$ cat src/rtl/timer_digit_loader.sv
// rtl/timer_digit_loader.sv - keypad M:SS digit collector driving the countdown timer load strobe
// Optional: define TIMER_NORMALIZE_EN to fold tens-of-seconds overflow into minutes on start.
module timer_digit_loader #(
  parameter logic [3:0] MAX_TENS    = 4'd5,
  parameter int         LOAD_CYCLES = 1
) (
  input  logic       clk,
  input  logic       clear,
  input  logic       key_valid,
  input  logic [3:0] key_digit,
  input  logic       key_cancel,
  input  logic       key_start,
  input  logic       timer_running,
  output logic [3:0] sec_ones,
  output logic [3:0] sec_tens,
  output logic [3:0] min_ones,
  output logic       load,
  output logic [1:0] digit_count,
  output logic       loaded,
  output logic       err
);

  typedef enum logic [1:0] {IDLE, ENTRY, LOAD, DONE} state_t;

  state_t     state;
  logic [1:0] load_cnt;

  logic digit_ok;
  logic start_req;
  logic nonzero;
  logic tens_ok;

  assign digit_ok  = key_valid && (key_digit <= 4'd9) && !timer_running;
  // Any key_valid in the same cycle wins over start, even a dropped digit.
  assign start_req = key_start && !key_valid && !timer_running;
  assign nonzero   = |{min_ones, sec_tens, sec_ones};
  assign tens_ok   = sec_tens <= MAX_TENS;

  always_ff @(posedge clk or negedge clear) begin
    if (!clear) begin
      state       <= IDLE;
      load_cnt    <= 2'd0;
      sec_ones    <= 4'd0;
      sec_tens    <= 4'd0;
      min_ones    <= 4'd0;
      digit_count <= 2'd0;
      load        <= 1'b1;
      loaded      <= 1'b0;
      err         <= 1'b0;
    end else begin
      loaded <= 1'b0;
      err    <= 1'b0;
      case (state)
        IDLE: begin
          if (digit_ok) begin
            min_ones    <= sec_tens;
            sec_tens    <= sec_ones;
            sec_ones    <= key_digit;
            digit_count <= (digit_count == 2'd3) ? 2'd3 : digit_count + 2'd1;
            state       <= ENTRY;
          end
        end
        ENTRY: begin
          if (key_cancel) begin
            sec_ones    <= 4'd0;
            sec_tens    <= 4'd0;
            min_ones    <= 4'd0;
            digit_count <= 2'd0;
            state       <= IDLE;
          end else if (digit_ok) begin
            min_ones    <= sec_tens;
            sec_tens    <= sec_ones;
            sec_ones    <= key_digit;
            digit_count <= (digit_count == 2'd3) ? 2'd3 : digit_count + 2'd1;
          end else if (start_req) begin
            if (tens_ok && nonzero) begin
              load     <= 1'b0;
              load_cnt <= 2'd0;
              state    <= LOAD;
`ifdef TIMER_NORMALIZE_EN
            end else if (!tens_ok && (min_ones < 4'd9)) begin
              sec_tens <= sec_tens - (MAX_TENS + 4'd1);
              min_ones <= min_ones + 4'd1;
              load     <= 1'b0;
              load_cnt <= 2'd0;
              state    <= LOAD;
`endif
            end else begin
              err <= 1'b1;
            end
          end
        end
        LOAD: begin
          if (load_cnt == 2'(LOAD_CYCLES - 1)) begin
            load   <= 1'b1;
            loaded <= 1'b1;
            state  <= DONE;
          end else begin
            load_cnt <= load_cnt + 2'd1;
          end
        end
        DONE: begin
          // Digits stay visible through this cycle so the counters latch cleanly.
          sec_ones    <= 4'd0;
          sec_tens    <= 4'd0;
          min_ones    <= 4'd0;
          digit_count <= 2'd0;
          state       <= IDLE;
        end
        default: state <= IDLE;
      endcase
    end
  end

endmodule

$ cat config.mk
export PLATFORM = asap7
export DESIGN_NAME = timer_digit_loader
export DESIGN_NICKNAME = d
export VERILOG_FILES = /design/src/rtl/timer_digit_loader.sv
export SDC_FILE = /design/constraint.sdc
export NUM_CORES = 1
export LEC_CHECK = 0
export BUFFER_PORTS_ARGS = -buffer_cell BUFx2_ASAP7_75t_R
export CAP_MARGIN = 25
export CORE_MARGIN = 1
export CORE_UTILIZATION = 40
export CORNER = BC
export CTS_CLUSTER_DIAMETER = 20
export CTS_CLUSTER_SIZE = 14
export DETAILED_ROUTE_END_ITERATION = 8
export GPL_TIMING_DRIVEN = 0
export PLACE_DENSITY = 0.73
export SLEW_MARGIN = 5
export SYNTH_ARGS = -nofsm -noshare
export SYNTH_HDL_FRONTEND = slang
export SYNTH_SLANG_ARGS = --single-unit
$ cat constraint.sdc
# times in ps, capacitances in fF
create_clock -name clk -period 190 [get_ports clk]
set_clock_uncertainty 5 [all_clocks]
set_input_delay 9.5 -clock clk [delete_from_list [all_inputs] [get_ports clk]]
set_output_delay 9.5 -clock clk [all_outputs]
set_load 2 [all_outputs]
$ cat asap7_excerpts/config.mk
# Some lines of asap7/config.mk
# The design's config.mk overrides what is set with ?=.
export DONT_USE_CELLS          = *x1p*_ASAP7* *xp*_ASAP7*
export DONT_USE_CELLS          += SDF* ICG*
export IO_PLACER_H             ?= M4
export IO_PLACER_V             ?= M5
export MIN_ROUTING_LAYER       ?= M2
export MIN_CLK_ROUTING_LAYER   ?= M4
export MAX_ROUTING_LAYER       ?= M7
$ cat asap7_excerpts/tech.lef
# Some lines of asap7/lef/asap7_tech_1x_201209.lef
LAYER M1
  TYPE ROUTING ;
  DIRECTION VERTICAL ;
  PITCH 0.036 ;
  WIDTH 0.018 ;
END M1
LAYER M2
  TYPE ROUTING ;
  DIRECTION HORIZONTAL ;
  WIDTH 0.018 ;
  PITCH 0.045 0.036 ;
END M2
LAYER M3
  TYPE ROUTING ;
  DIRECTION VERTICAL ;
  PITCH 0.036 ;
  WIDTH 0.018 ;
END M3
LAYER M4
  TYPE ROUTING ;
  DIRECTION HORIZONTAL ;
  PITCH 0.048 ;
  WIDTH 0.024 ;
END M4
LAYER M5
  TYPE ROUTING ;
  DIRECTION VERTICAL ;
  PITCH 0.048 ;
  WIDTH 0.024 ;
END M5
LAYER M6
  TYPE ROUTING ;
  DIRECTION HORIZONTAL ;
  PITCH 0.064 ;
  WIDTH 0.032 ;
END M6
LAYER M7
  TYPE ROUTING ;
  DIRECTION VERTICAL ;
  PITCH 0.064 ;
  WIDTH 0.032 ;
  TYPE ROUTING ;
  DIRECTION VERTICAL ;
END M7
# Some lines of asap7/lef/asap7sc7p5t_28_R_1x_220121a.lef
SITE asap7sc7p5t
  CLASS CORE ;
  SIZE 0.054 BY 0.270 ;
END asap7sc7p5t
$ cat asap7_excerpts/setRC.tcl
# Some lines of asap7/setRC.tcl
# Resistance in kohm and capacitance in fF, per um of wire. Final timing uses extracted values instead.
set_layer_rc -layer M2 -resistance 4.62311E-02 -capacitance 1.84542E-01
set_layer_rc -layer M3 -resistance 3.63251E-02 -capacitance 1.53955E-01
set_layer_rc -layer M4 -resistance 2.03083E-02 -capacitance 1.89434E-01
set_layer_rc -layer M5 -resistance 1.93005E-02 -capacitance 1.71593E-01
set_layer_rc -layer M6 -resistance 1.18619E-02 -capacitance 1.76146E-01
set_layer_rc -layer M7 -resistance 1.25311E-02 -capacitance 1.47030E-01
set_wire_rc -signal -resistance 3.23151E-02 -capacitance 1.73323E-01
set_wire_rc -clock -resistance 5.13971E-02 -capacitance 1.44549E-01
$ cat asap7_excerpts/cells.lib
/* Parts of the Liberty data used for synthesis and timing (excerpt, values as in the source).
   Cells: for some kinds of gate, the type with the most instances after synthesis of run 1. Some
   cells of the worst setup path after layout of run 1 are included. Some of that path's arcs have
   their delay table, in full. Units and nominal conditions, the same in each file, are given once.
   Other cells, attributes and tables are omitted. */
/* asap7/lib/NLDM/asap7sc7p5t_AO_RVT_FF_nldm_211120.lib.gz */
library (asap7sc7p5t_AO_RVT_FF_nldm_211120) {
  delay_model : table_lookup;
  capacitive_load_unit (1,ff);
  leakage_power_unit : "1pW";
  time_unit : "1ps";
  voltage_unit : "1V";
  input_threshold_pct_fall : 50;
  input_threshold_pct_rise : 50;
  nom_temperature : 0;
  nom_voltage : 0.77;
  output_threshold_pct_fall : 50;
  output_threshold_pct_rise : 50;
  slew_lower_threshold_pct_fall : 10;
  slew_lower_threshold_pct_rise : 10;
  slew_upper_threshold_pct_fall : 90;
  slew_upper_threshold_pct_rise : 90;
  operating_conditions (PVT_0P77V_0C) {
    process : 1;
    temperature : 0;
    voltage : 0.77;
  }
  cell (AO21x1_ASAP7_75t_R) {
    area : 0.08748;
    leakage_power () {
      value : 82.0151;
    }
    pin (Y) {
      direction : output;
      function : "(A1 * A2) + (B)";
    }
    pin (A1) {
      direction : input;
      capacitance : 0.620008;
    }
    pin (A2) {
      direction : input;
      capacitance : 0.634173;
    }
    pin (B) {
      direction : input;
      capacitance : 0.634463;
    }
  }
}
/* asap7/lib/NLDM/asap7sc7p5t_INVBUF_RVT_FF_nldm_220122.lib.gz */
library (asap7sc7p5t_INVBUF_RVT_FF_nldm_211120) {
  cell (INVx1_ASAP7_75t_R) {
    area : 0.04374;
    leakage_power () {
      value : 32.6162;
    }
    pin (Y) {
      direction : output;
      function : "!A";
    }
    pin (A) {
      direction : input;
      capacitance : 0.683716;
    }
  }
}
/* asap7/lib/NLDM/asap7sc7p5t_SIMPLE_RVT_FF_nldm_211120.lib.gz */
library (asap7sc7p5t_SIMPLE_RVT_FF_nldm_250407) {
  lu_table_template (delay_template_7x7) {
    variable_1 : input_net_transition;
    variable_2 : total_output_net_capacitance;
  }
  cell (NAND2x1_ASAP7_75t_R) {
    area : 0.08748;
    pin (Y) {
      direction : output;
      function : "(!A) + (!B)";
      timing () {
        related_pin : "A";
        timing_sense : negative_unate;
        timing_type : combinational;
        cell_rise (delay_template_7x7) {
          index_1 ("5, 10, 20, 40, 80, 160, 320");
          index_2 ("0.72, 1.44, 2.88, 5.76, 11.52, 23.04, 46.08");
          values ( \
            "7.75494, 9.7572, 13.6493, 21.2951, 36.4812, 66.7706, 127.311", \
            "9.39398, 11.4082, 15.3268, 23.0008, 38.2052, 68.507, 129.047", \
            "12.2943, 14.6909, 18.764, 26.4519, 41.6977, 72.0438, 132.584", \
            "16.4925, 19.5726, 24.8797, 33.49, 48.736, 79.0879, 139.679", \
            "22.6271, 26.6672, 33.6571, 44.9163, 62.784, 93.2773, 153.858", \
            "31.9254, 37.2873, 46.4897, 61.2265, 84.8613, 121.191, 182.38", \
            "47.13, 54.009, 65.6682, 85.2453, 116.418, 164.373, 238.201" \
          );
        }
      }
    }
    pin (A) {
      direction : input;
      capacitance : 1.07898;
    }
    pin (B) {
      direction : input;
      capacitance : 1.08055;
    }
  }
}
/* asap7/lib/NLDM/asap7sc7p5t_SEQ_RVT_FF_nldm_220123.lib */
library (asap7sc7p5t_SEQ_RVT_FF_nldm_220123) {
  lu_table_template (delay_template_7x7) {
    variable_1 : input_net_transition;
    variable_2 : total_output_net_capacitance;
  }
  cell (DFFASRHQNx1_ASAP7_75t_R) {
    area : 0.37908;
    leakage_power () {
      value : 190.671;
    }
    pin (QN) {
      direction : output;
      function : "IQN";
      timing () {
        related_pin : "CLK";
        timing_sense : non_unate;
        timing_type : rising_edge;
        cell_fall (delay_template_7x7) {
          index_1 ("5, 10, 20, 40, 80, 160, 320");
          index_2 ("0.72, 1.44, 2.88, 5.76, 11.52, 23.04, 46.08");
          values ( \
            "36.5224, 40.4407, 46.7566, 56.3899, 71.9257, 99.6584, 153.253", \
            "38.0546, 41.9779, 48.2945, 57.9249, 73.4601, 101.169, 154.744", \
            "40.8568, 44.7739, 51.0991, 60.73, 76.2625, 103.966, 157.508", \
            "45.0069, 48.9207, 55.2367, 64.8754, 80.4174, 108.155, 161.747", \
            "50.5199, 54.4289, 60.7485, 70.3828, 85.9414, 113.695, 167.257", \
            "57.7569, 61.6462, 67.9493, 77.5765, 93.1119, 120.851, 174.49", \
            "66.8251, 70.6945, 76.9778, 86.5942, 102.135, 129.85, 183.41" \
          );
        }
      }
    }
    pin (CLK) {
      direction : input;
      capacitance : 0.503152;
    }
    pin (D) {
      direction : input;
      capacitance : 0.623429;
    }
    pin (RESETN) {
      direction : input;
      capacitance : 0.802909;
    }
    pin (SETN) {
      direction : input;
      capacitance : 1.16446;
    }
    ff (IQN,IQNN) {
      clear : "!SETN";
      clocked_on : "CLK";
      next_state : "!D";
      preset : "!RESETN";
    }
  }
}
**The excerpt's cells in the synthesized netlist of run 1**

Instances and area:

| library cell | count | area of all instances (µm²) |
|---|---|---|
| INVx1 | 25 | 1.094 |
| DFFASRHQNx1 | 21 | 7.961 |
| AO21x1 | 14 | 1.225 |
| NAND2x1 | 1 | 0.087 |
| types not in the excerpt (23) | 45 | 5.147 |
| all cells | 106 | 15.513 |

**Cell delays on the worst setup path of the routed design of run 1**

With extracted wires. A load is pins plus wire; the timer also models wire resistance, so a delay can differ from the table's value at that load.

- Path type: reg2reg
- Clock arrival at the launching flip-flop: 34.0 ps

Arc by arc:

| library cell | timing arc | edge in and out | wire delay to the input (ps) | input slew (ps) | fanout | load capacitance (fF) | cell delay (ps) | output arrival (ps) |
|---|---|---|---|---|---|---|---|---|
| DFFASRHQNx1 | CLK->QN | rise->fall | 0.0 | 25.5 | 4 | 2.93 | 52.3 | 86.3 |
| INVx1 | A->Y | fall->rise | 0.2 | 27.4 | 3 | 3.66 | 20.1 | 106.6 |
| NAND2x2 | B->Y | rise->fall | 0.4 | 28.1 | 10 | 8.52 | 17.9 | 125.0 |
| NAND2x1 | A->Y | fall->rise | 1.7 | 29.5 | 4 | 2.80 | 21.3 | 148.0 |
| BUFx3 | A->Y | rise->rise | 0.2 | 25.7 | 10 | 7.93 | 22.7 | 170.8 |
| OA211x2 | A2->Y | rise->rise | 1.7 | 21.0 | 1 | 0.86 | 22.0 | 194.5 |

- Data arrival time: 194.6 ps
- Required time: 208.2 ps
- Setup slack: 13.6 ps

==> qor.csv, run 1 <==
metric,value,unit
clk buf depth,2,
Die Width,8.23,microns
core area,36.6,sq um
M3 wire len,151,microns
M2 wire length,125,microns
critical-path maximum fanout,10,
CP required,208,ps
CP max-delay cell,DFFASRHQNx1,
Post-DRT Antenna Nets,0,
Total Routed Length,322,microns
setup TNS,0,ps
period utilization,92.8,%
Synth Area per Inst,0.146,sq um
H-tree Lvls,1,
max-slew violation count,0,
Nets,184,
Yosys warning total,1,
TritonCTS buffer count,3,
Post-CTS Resized,0,
die height,8.23,microns
Post-Syn Area,15.5,sq um
Clock Sinks,21,
P_leak,9.27,nW
GP Congestion,0.498,
cell family with most CP delay,flip-flops,
CP Launch Type,register,
vias per std cell,5.45,
Clock transition at path regs,25,ps
setup repair after global routing missed its margin,no,
crit end category,register,
"leading cell types in the layout, fill and taps excluded","47 x BUFx2, 25 x INVx1, 21 x DFFASRHQNx1, 21 x TIEHIx1, 14 x AO21x1",
global-route wire length before repair,523,microns
fmax,5670,MHz
CP Class,reg -> reg,
CTS Hold Bufs,17,
Synth Instances,106,
Crit path arrival time,195,ps
"Largest stage delay, worst path",52,ps
DR pass1 iterations,2,
Seq cells post-synth,21,
I/O Pins,27,
Initial Util,42.4,%
largest net degree at the start of global routing,22,
GRT Overall Usage,6.12,%
Finish-stage setup viols,0,
Area Overhead vs Synth,37.0,%
Post-Place Cell Area,19.6,sq um
Remaining DRCs,0,
M4 WL,28,microns
row count,22,
sequential area share after synthesis,51.3,%
CTS tree,done,
max_cap viols,0,
PnR worst setup slack,13.6,ps
Worst-Skew Late Latency,35,ps
PwrDens,35200,nW/um^2
worst slew pin tran,69.0,ps
Final Instance Area,21.3,sq um
status,finished clean,
Cell variety after synth,27,
Buf/Inv on CP,2,
Detailed Route Iter0 Violations,28,
area of the die,67.7,sq um
maximum VDD drop,9160,uV
CTS root buf,BUFx2,
pre-CTS WS,19.5,ps
Slew HR,78.4,%
via count,1183,
"Hold Violations, Final",0,
post-CTS setup buffers,0,
Hold Path Class,in -> reg,
Inserted Diodes,0,
hpwl dp,235,microns
vias in the first global route,1204,
Port Buffers,26,
WL/cell,1.48,microns
GRT Residual Overflow,0,
worst-path cell chain,INVx1 > NAND2x2 > NAND2x1 > BUFx3 > OA211x2,
min cycle time layout,176,ps
share of cells above drive strength 1,41.0,%
"commonest non-fill, non-tap cell in the layout",BUFx2,
==> state kept, by name (all words and copies together), names as in the netlist <==
register and flops:
load_cnt 2, sec_ones 4, sec_tens 4, digit_count 2, loaded 1, err 1, load 1, state 2
min_ones 4
==> area by class of cell <==
type / count / area (sq um)
Fill cell: 210 / 15.3
Multi-Input combinational cell: 55 / 6.05
Sequential cell: 21 / 7.96
Tie cell: 21 / 0.919
Timing Repair Buffer: 43 / 3.13
Tap cell: 44 / 1.28
Inverter: 25 / 1.09
Clock buffer: 4 / 0.452
Buffer: 4 / 0.365
==> per-stage QoR <==
stage | power (mW) | hold WS (ps) | utilization, % | cells
detailed placement | 0.638 | 16.1 | 53.5 | 196
global route | 0.773 | 7.40 | 58.1 | 217
finish | 0.749 | 6.87 | 58.1 | 217
global placement | 0.634 | 15.6 | 53.5 | 196
CTS | 0.751 | 6.60 | 58.1 | 217
floorplan | 0.537 | -21.3 | - | 126
==> cell usage after synthesis <==
cell	number	area, sq um
INVx1	25	1.09
DFFASRHQNx1	21	7.96
AO21x1	14	1.22
OA211x2	12	1.40
AND3x1	5	0.437
OAI21x1	4	0.467
AND4x1	3	0.306
BUFx3	2	0.175
OR2x2	2	0.175
AND3x4	1	0.204
AND5x1	1	0.117
AO22x1	1	0.131
AO31x2	1	0.233
AO32x1	1	0.117
AOI211x1	1	0.175
BUFx2	1	0.0729
BUFx4f	1	0.117
NAND2x1	1	0.0875
NAND2x2	1	0.146
NOR2x1	1	0.0875
OA21x2	1	0.102
OAI22x1	1	0.146
OR3x1	1	0.0875
OR3x4	1	0.131
OR5x1	1	0.117
TIEHIx1	1	0.0437
XNOR2x2	1	0.160
==> tightest hold or removal path, stage by stage <==
cell	delay, ps
BUFx2	10
BUFx2	12
OR5x1	17
OAI21x1	11
==> report_power, final <==
part           switching (mW)  total (mW)  leakage (nW)  internal (mW)
logic                   0.170       0.354          6.56          0.184
clock network          0.0514       0.108         0.359         0.0571
registers              0.0490       0.287          2.35          0.238
==> logic make-up after synthesis <==
kind of cell / count (synthesis) / synth area share, %
AO/OA/AOI/OAI: 36 / 25.8
buffers and inverters: 29 / 9.40
flip-flops: 21 / 51.3
AND/OR/NAND/NOR: 18 / 12.2
XOR/XNOR: 1 / 1.03
other: 1 / 0.282
==> path summary, 6_finish.rpt <==
kind                                   to  slack (ps)      startpoint  cells past startpoint
setup / recovery              min_ones[0]          14        state[1]                      5
hold / removal                   state[1]           7      key_cancel                      4
setup reg to reg              min_ones[0]          14        state[1]                      5
hold reg to reg            digit_count[0]          40  digit_count[0]                      1
max in group asynchronous            load         135           clear                      4
min in group asynchronous  digit_count[1]          10           clear                      4
==> layer usage <==
metal	global-route usage (%)	part of all wire (%)
M7	0	0
M6	0	0
M5	2.64	5.0
M4	1.97	8.7
M3	12.4	47
M2	13.0	39
Power figures use the tool's default switching activity.
==> run 2: changes to the inputs <==
PLACE_DENSITY = default   (was 0.73)
==> qor.csv, run 2 (synthesis results as in run 1) <==
metric,value,unit,change
status,finished clean,,unchanged
Buf/Inv on CP,2,,unchanged
post-route insts no fill,217,,unchanged
fill count,212,,was 210
Worst Hold Path EP,state[1],,unchanged
period utilization,92.5,%,was 92.8%
Total Routed Length,314,microns,was 322 microns
P_leak,9.27,nW,unchanged
row count,22,,unchanged
vias per std cell,5.67,,was 5.45
HP Start,key_cancel,,unchanged
setup repair after global routing missed its margin,no,,unchanged
biggest regs,"min_ones x4, sec_ones x4, sec_tens x4",,unchanged
clk buf depth,2,,unchanged
PnR worst setup slack,14.3,ps,was 13.6 ps
DR pass1 iterations,2,,unchanged
cell family with most CP delay,flip-flops,,unchanged
CTS tree,done,,unchanged
GRT Residual Overflow,0,,unchanged
Crit path arrival time,193,ps,was 195 ps
crit end category,register,,unchanged
FF/Latch Area,7.96,sq um,unchanged
CTS root buf,BUFx2,,unchanged
via count,1230,,was 1183
Worst R2R Setup Slack,14,ps,about the same
Area Overhead vs Synth,37.0,%,unchanged
PwrDens,35000,nW/um^2,was 35200 nW/um^2
CP required,208,ps,about the same
Die Width,8.23,microns,unchanged
global-route wire length before repair,508,microns,was 523 microns
CP max-delay cell,DFFASRHQNx1,,unchanged
Clock transition at path regs,26,ps,was 25 ps
"commonest non-fill, non-tap cell in the layout",BUFx2,,unchanged
area of the die,67.7,sq um,unchanged
core area,36.6,sq um,unchanged
CP Class,reg -> reg,,unchanged
Worst R2R End,sec_tens[2],,was min_ones[0]
Finish-stage setup viols,0,,unchanged
Final Instance Area,21.3,sq um,unchanged
vias in the first global route,1161,,was 1204
die height,8.23,microns,unchanged
fmax,5690,MHz,was 5670 MHz
worst-path cell chain,INVx1 > NAND2x2 > NAND2x1 > BUFx3 > OA211x2,,unchanged
GP Congestion,0.483,,was 0.498
Remaining DRCs,0,,unchanged
Hold Path Class,in -> reg,,unchanged
hpwl dp,233,microns,was 235 microns
maximum VDD drop,8540,uV,was 9160 uV
post-CTS setup buffers,0,,unchanged
TritonCTS buffer count,3,,unchanged
Clock Sinks,21,,unchanged
max-slew violation count,0,,unchanged
worst slew pin tran,68.7,ps,was 69.0 ps
setup TNS,0,ps,unchanged
WL/cell,1.45,microns,was 1.48 microns
"Largest stage delay, worst path",51,ps,was 52 ps
"leading cell types in the layout, fill and taps excluded","47 x BUFx2, 25 x INVx1, 21 x DFFASRHQNx1, 21 x TIEHIx1, 14 x AO21x1",,unchanged
Slew HR,78.5,%,was 78.4%
Final Power,0.744,mW,was 0.749 mW
Post-Place Cell Area,19.6,sq um,unchanged
I/O Pins,27,,unchanged
final core utilization,58.1,%,unchanged
Detailed Route Iter0 Violations,31,,was 28
critical-path maximum fanout,10,,unchanged
Nets,184,,unchanged
worst r2r path cells,5,,unchanged
Post-CTS Resized,0,,unchanged
Inserted Diodes,0,,unchanged
max_cap viols,0,,unchanged
pre-CTS WS,18.6,ps,was 19.5 ps
Initial Util,42.4,%,unchanged
"Hold Violations, Final",0,,unchanged
Worst-Skew Late Latency,35,ps,about the same
GRT Overall Usage,6.02,%,was 6.12%
CTS Hold Bufs,17,,unchanged
CP Launch Type,register,,unchanged
Post-DRT Antenna Nets,0,,unchanged
area occupied by multi-input gates,6.05,sq um,unchanged
R2R Path Start,state[1],,unchanged
cell count after placement,196,,unchanged
hold slack,6.65,ps,was 6.87 ps
worst hold path cell count,4,,unchanged
largest net degree at the start of global routing,22,,unchanged
min cycle time layout,176,ps,about the same
H-tree Lvls,1,,unchanged
Port Buffers,26,,unchanged
share of cells above drive strength 1,41.0,%,unchanged
## run 2: cell counts in the layout (fill, tap and decap cells not counted)
No cell type changed its count.
## run 2: final cells by class
class | instances | share of cell area (%)
Multi-Input combinational cell | 55 | 28.5
Timing Repair Buffer | 43 | 14.7
Tie cell | 21 | 4.32
Inverter | 25 | 5.14
Tap cell | 44 | 6.04
Sequential cell | 21 | 37.4
Buffer | 4 | 1.71
Clock buffer | 4 | 2.13
## run 2: how the worst max path moves through the flow
| stage | from | end | depth (start not counted) |
|---|---|---|---|
| after floorplan | state[1] | min_ones[1] | 5 |
| after global placement | state[1] | sec_ones[0] | 5 |
| after detailed placement | state[1] | sec_tens[2] | 5 |
| after CTS | state[1] | sec_tens[2] | 5 |
| after global routing | state[1] | sec_tens[2] | 5 |
| final | state[1] | sec_tens[2] | 5 |
## run 2: worst register-to-register path: stages, from the launching register on
cell	delay (ps)
DFFASRHQNx1	51
INVx1	20
NAND2x2	19
NAND2x1	22
BUFx3	24
OA211x2	23
## run 2: metal layers
layer,vias up,GRT usage (%),wire length (microns)
M1,474,-,-
M2,669,13.6,121
M3,69,11.6,149
M4,16,2.03,32
M5,2,2.45,10
M6,0,0,0
M7,-,0,0
## run 2: power by group
group          internal, mW  switching (mW)
clock network        0.0571          0.0521
registers             0.238          0.0448
logic                 0.184           0.169
total                 0.479           0.266
==> run 3: changes to the inputs <==
ABC_AREA = 1   (was default)
==> qor.csv, run 3 <==
metric,value,unit,change
M2 wire length,128,microns,was 121 microns
hpwl dp,240,microns,was 233 microns
part of the power in registers,35.1,%,was 38.0%
setup repair after global routing missed its margin,no,,unchanged
FF/Latch Area,7.96,sq um,unchanged
Post-Syn Area,17.1,sq um,was 15.5 sq um
DR pass1 iterations,2,,unchanged
Die Width,8.54,microns,was 8.23 microns
CTS root buf,BUFx2,,unchanged
Port Buffers,26,,unchanged
post-synthesis compound-gate area fraction,26.2,%,was 25.8%
Seq cells post-synth,21,,unchanged
synth top area cells,"DFFASRHQNx1 46%, OA21x2 13%, INVx1 7.7%",,"was DFFASRHQNx1 51%, OA211x2 9.0%, AO21x1 7.9%"
fill count,243,,was 212
"leading cell types in the layout, fill and taps excluded","43 x BUFx2, 30 x INVx1, 21 x OA21x2, 21 x DFFASRHQNx1, 21 x TIEHIx1",,"was 47 x BUFx2, 25 x INVx1, 21 x DFFASRHQNx1, 21 x TIEHIx1, 14 x AO21x1"
Final Instance Area,22.4,sq um,was 21.3 sq um
Clock transition at path regs,26,ps,about the same
PwrDens,39600,nW/um^2,was 35000 nW/um^2
Total Routed Length,305,microns,was 314 microns
status,finished clean,,unchanged
Initial Util,42.6,%,was 42.4%
Worst-Skew Late Latency,34,ps,was 35 ps
vias in the first global route,1191,,was 1161
Detailed Route Iter0 Violations,8,,was 31
crit end category,register,,unchanged
M3 wire len,137,microns,was 149 microns
min cycle time layout,181,ps,was 176 ps
H-tree Lvls,1,,unchanged
post-CTS setup buffers,0,,unchanged
Synth Area per Inst,0.135,sq um,was 0.146 sq um
synth cell count leaders,"30 x INVx1, 21 x DFFASRHQNx1, 21 x OA21x2",,"was 25 x INVx1, 21 x DFFASRHQNx1, 14 x AO21x1"
Comb power frac,56.2,%,was 47.4%
CTS tree,done,,unchanged
Clock Sinks,21,,unchanged
"Hold Violations, Final",0,,unchanged
clk buf depth,2,,unchanged
critical-path maximum fanout,10,,unchanged
P_int,0.511,mW,was 0.479 mW
Adder-Cell Fraction of Synth Area,0,%,unchanged
M4 WL,24,microns,was 32 microns
area occupied by multi-input gates,7.25,sq um,was 6.05 sq um
I/O Pins,27,,unchanged
Clock power frac,8.8,%,was 14.7%
Finish-stage setup viols,0,,unchanged
share of cells above drive strength 1,40.7,%,was 41.0%
area of the die,73.0,sq um,was 67.7 sq um
Worst R2R Setup Slack,9,ps,was 14 ps
P_leak,10.3,nW,was 9.27 nW
prevailing post-synth register cell,DFFASRHQNx1,,unchanged
CP Launch Type,register,,unchanged
sequential area share after synthesis,46.5,%,was 51.3%
most common cell in the synthesized netlist,INVx1,,unchanged
Worst R2R End,digit_count[0],,was sec_tens[2]
Yosys top cell by area,DFFASRHQNx1,,unchanged
core area,40.2,sq um,was 36.6 sq um
row count,23,,was 22
"commonest non-fill, non-tap cell in the layout",BUFx2,,unchanged
CP Class,reg -> reg,,unchanged
Slew HR,78.8,%,was 78.5%
Synth top area share,46.5,%,was 51.3%
simple-gate share of the synthesized area,16.1,%,was 12.2%
maximum VDD drop,8720,uV,was 8540 uV
CP required,207,ps,was 208 ps
biggest regs,"min_ones x4, sec_ones x4, sec_tens x4",,unchanged
vias per std cell,5.27,,was 5.67
Post-CTS Resized,0,,unchanged
Hold Path Class,in -> reg,,unchanged
Inserted Diodes,0,,unchanged
fmax,5540,MHz,was 5690 MHz
Switching Power,0.376,mW,was 0.266 mW
max_cap viols,0,,unchanged
TritonCTS buffer count,3,,unchanged
Area Overhead vs Synth,30.8,%,was 37.0%
Crit path arrival time,198,ps,was 193 ps
Post-DRT Antenna Nets,0,,unchanged
GRT Overall Usage,5.68,%,was 6.02%
worst slew pin tran,67.9,ps,was 68.7 ps
Post-Place Cell Area,21.2,sq um,was 19.6 sq um
worst r2r path cells,6,,was 5
die height,8.54,microns,was 8.23 microns
XOR/XNOR Fraction of Synth Area,0,%,was 1.03%
ys async rst share,100,%,unchanged
crit path to,digit_count[0],,was sec_tens[2]
GRT Residual Overflow,0,,unchanged
Nets,200,,was 184
critical path launch point,state[0],,was state[1]
GP Congestion,0.479,,was 0.483
Remaining DRCs,0,,unchanged
Cell variety after synth,21,,was 27
max-slew violation count,0,,unchanged
largest net degree at the start of global routing,22,,unchanged
sw frac,42.4,%,was 35.7%
WL/cell,1.30,microns,was 1.45 microns
setup TNS,0,ps,unchanged
via count,1239,,was 1230
Synth Instances,127,,was 106
dominant combinational cell family by area after synthesis,compound AO/OA/AOI/OAI gates,,unchanged
global-route wire length before repair,519,microns,was 508 microns
period utilization,95.1,%,was 92.5%
Yosys warning total,1,,unchanged
R2R Path Start,state[0],,was state[1]
## run 3: cell types whose count changed after synthesis, moves of 5 or more
cell and delta:
OA211x2 -9, OA21x2 +20, INVx1 +5, AO21x1 -10, NAND2x1 +11, AOI21x1 +6
## run 3: kinds of logic (layout without fill, tap and decap cells)
group,after synthesis,count (layout)
buffers and inverters,36,78
and+or+nand+nor,27,27
DFF,21,21
AOI/OAI and AO/OA,42,42
other,1,21
## run 3: how the worst min path moves through the flow
stage	from	to	slack, ps	cells past startpoint
2_1_floorplan	clear	load	-21	0
3_3_place_gp	clear	digit_count[0]	15	1
3_5_place_dp	clear	digit_count[1]	15	1
4_1_cts	key_valid	state[1]	0.8	4
5_1_grt	key_valid	state[1]	2	4
6_report	key_valid	state[1]	1	4
## run 3: timing repair
item	in CTS	in global routing
endpoints found under the setup margin	0	0
endpoints found under the hold margin	26	0
hold buffers	12	0
## run 3: critical path: stages (launching register included)
cell and delay [ps]:
DFFASRHQNx1 61, INVx2 15, NOR2x2 12, NOR2x2 19, BUFx6f 20, OA21x2 17, OA21x2 15
## run 3: cell type report
cell class                      count  area share (%)
Inverter                           33            7.03
Tie cell                           21            4.10
Timing Repair Buffer               38            12.4
Sequential cell                    21            35.5
Tap cell                           46            5.99
Clock buffer                        4            1.30
Buffer                              3            1.37
Multi-Input combinational cell     69            32.3
## run 3: power by group through the flow
| stage | sequential, mW | clock, mW | combinational (mW) |
|---|---|---|---|
| 2_1_floorplan | 0.309 | 0 | 0.393 |
| 3_3_place_gp | 0.315 | 0 | 0.493 |
| 3_5_place_dp | 0.317 | 0 | 0.497 |
| 4_1_cts | 0.312 | 0.0786 | 0.504 |
| 5_1_grt | 0.316 | 0.0834 | 0.525 |
| 6_report | 0.311 | 0.0778 | 0.498 |
## run 3: metrics by stage
| stage | std cells | worst slack, ps | util (%) | total power [mW] | hold slack [ps] |
|---|---|---|---|---|---|
| global placement | 219 | 15.5 | 52.8 | 0.808 | 15.4 |
| CTS | 235 | 10.0 | 55.7 | 0.894 | 0.799 |
| floorplan | 147 | 26.6 | - | 0.701 | -21.3 |
| detailed placement | 219 | 14.3 | 52.8 | 0.814 | 15.2 |
| finish | 235 | 9.39 | 55.7 | 0.887 | 1.03 |
| global route | 235 | 2.90 | 55.7 | 0.925 | 2.06 |
## run 3: routing by layer
| metal | up-vias | track usage [%] | share of wire [%] |
|---|---|---|---|
| M5 | 0 | 2.17 | 4.9 |
| M3 | 51 | 10.5 | 45 |
| M2 | 675 | 13.3 | 42 |
| M7 | - | 0 | 0 |
| M4 | 14 | 2.07 | 7.9 |
| M6 | 0 | 0 | 0 |
| M1 | 499 | - | - |
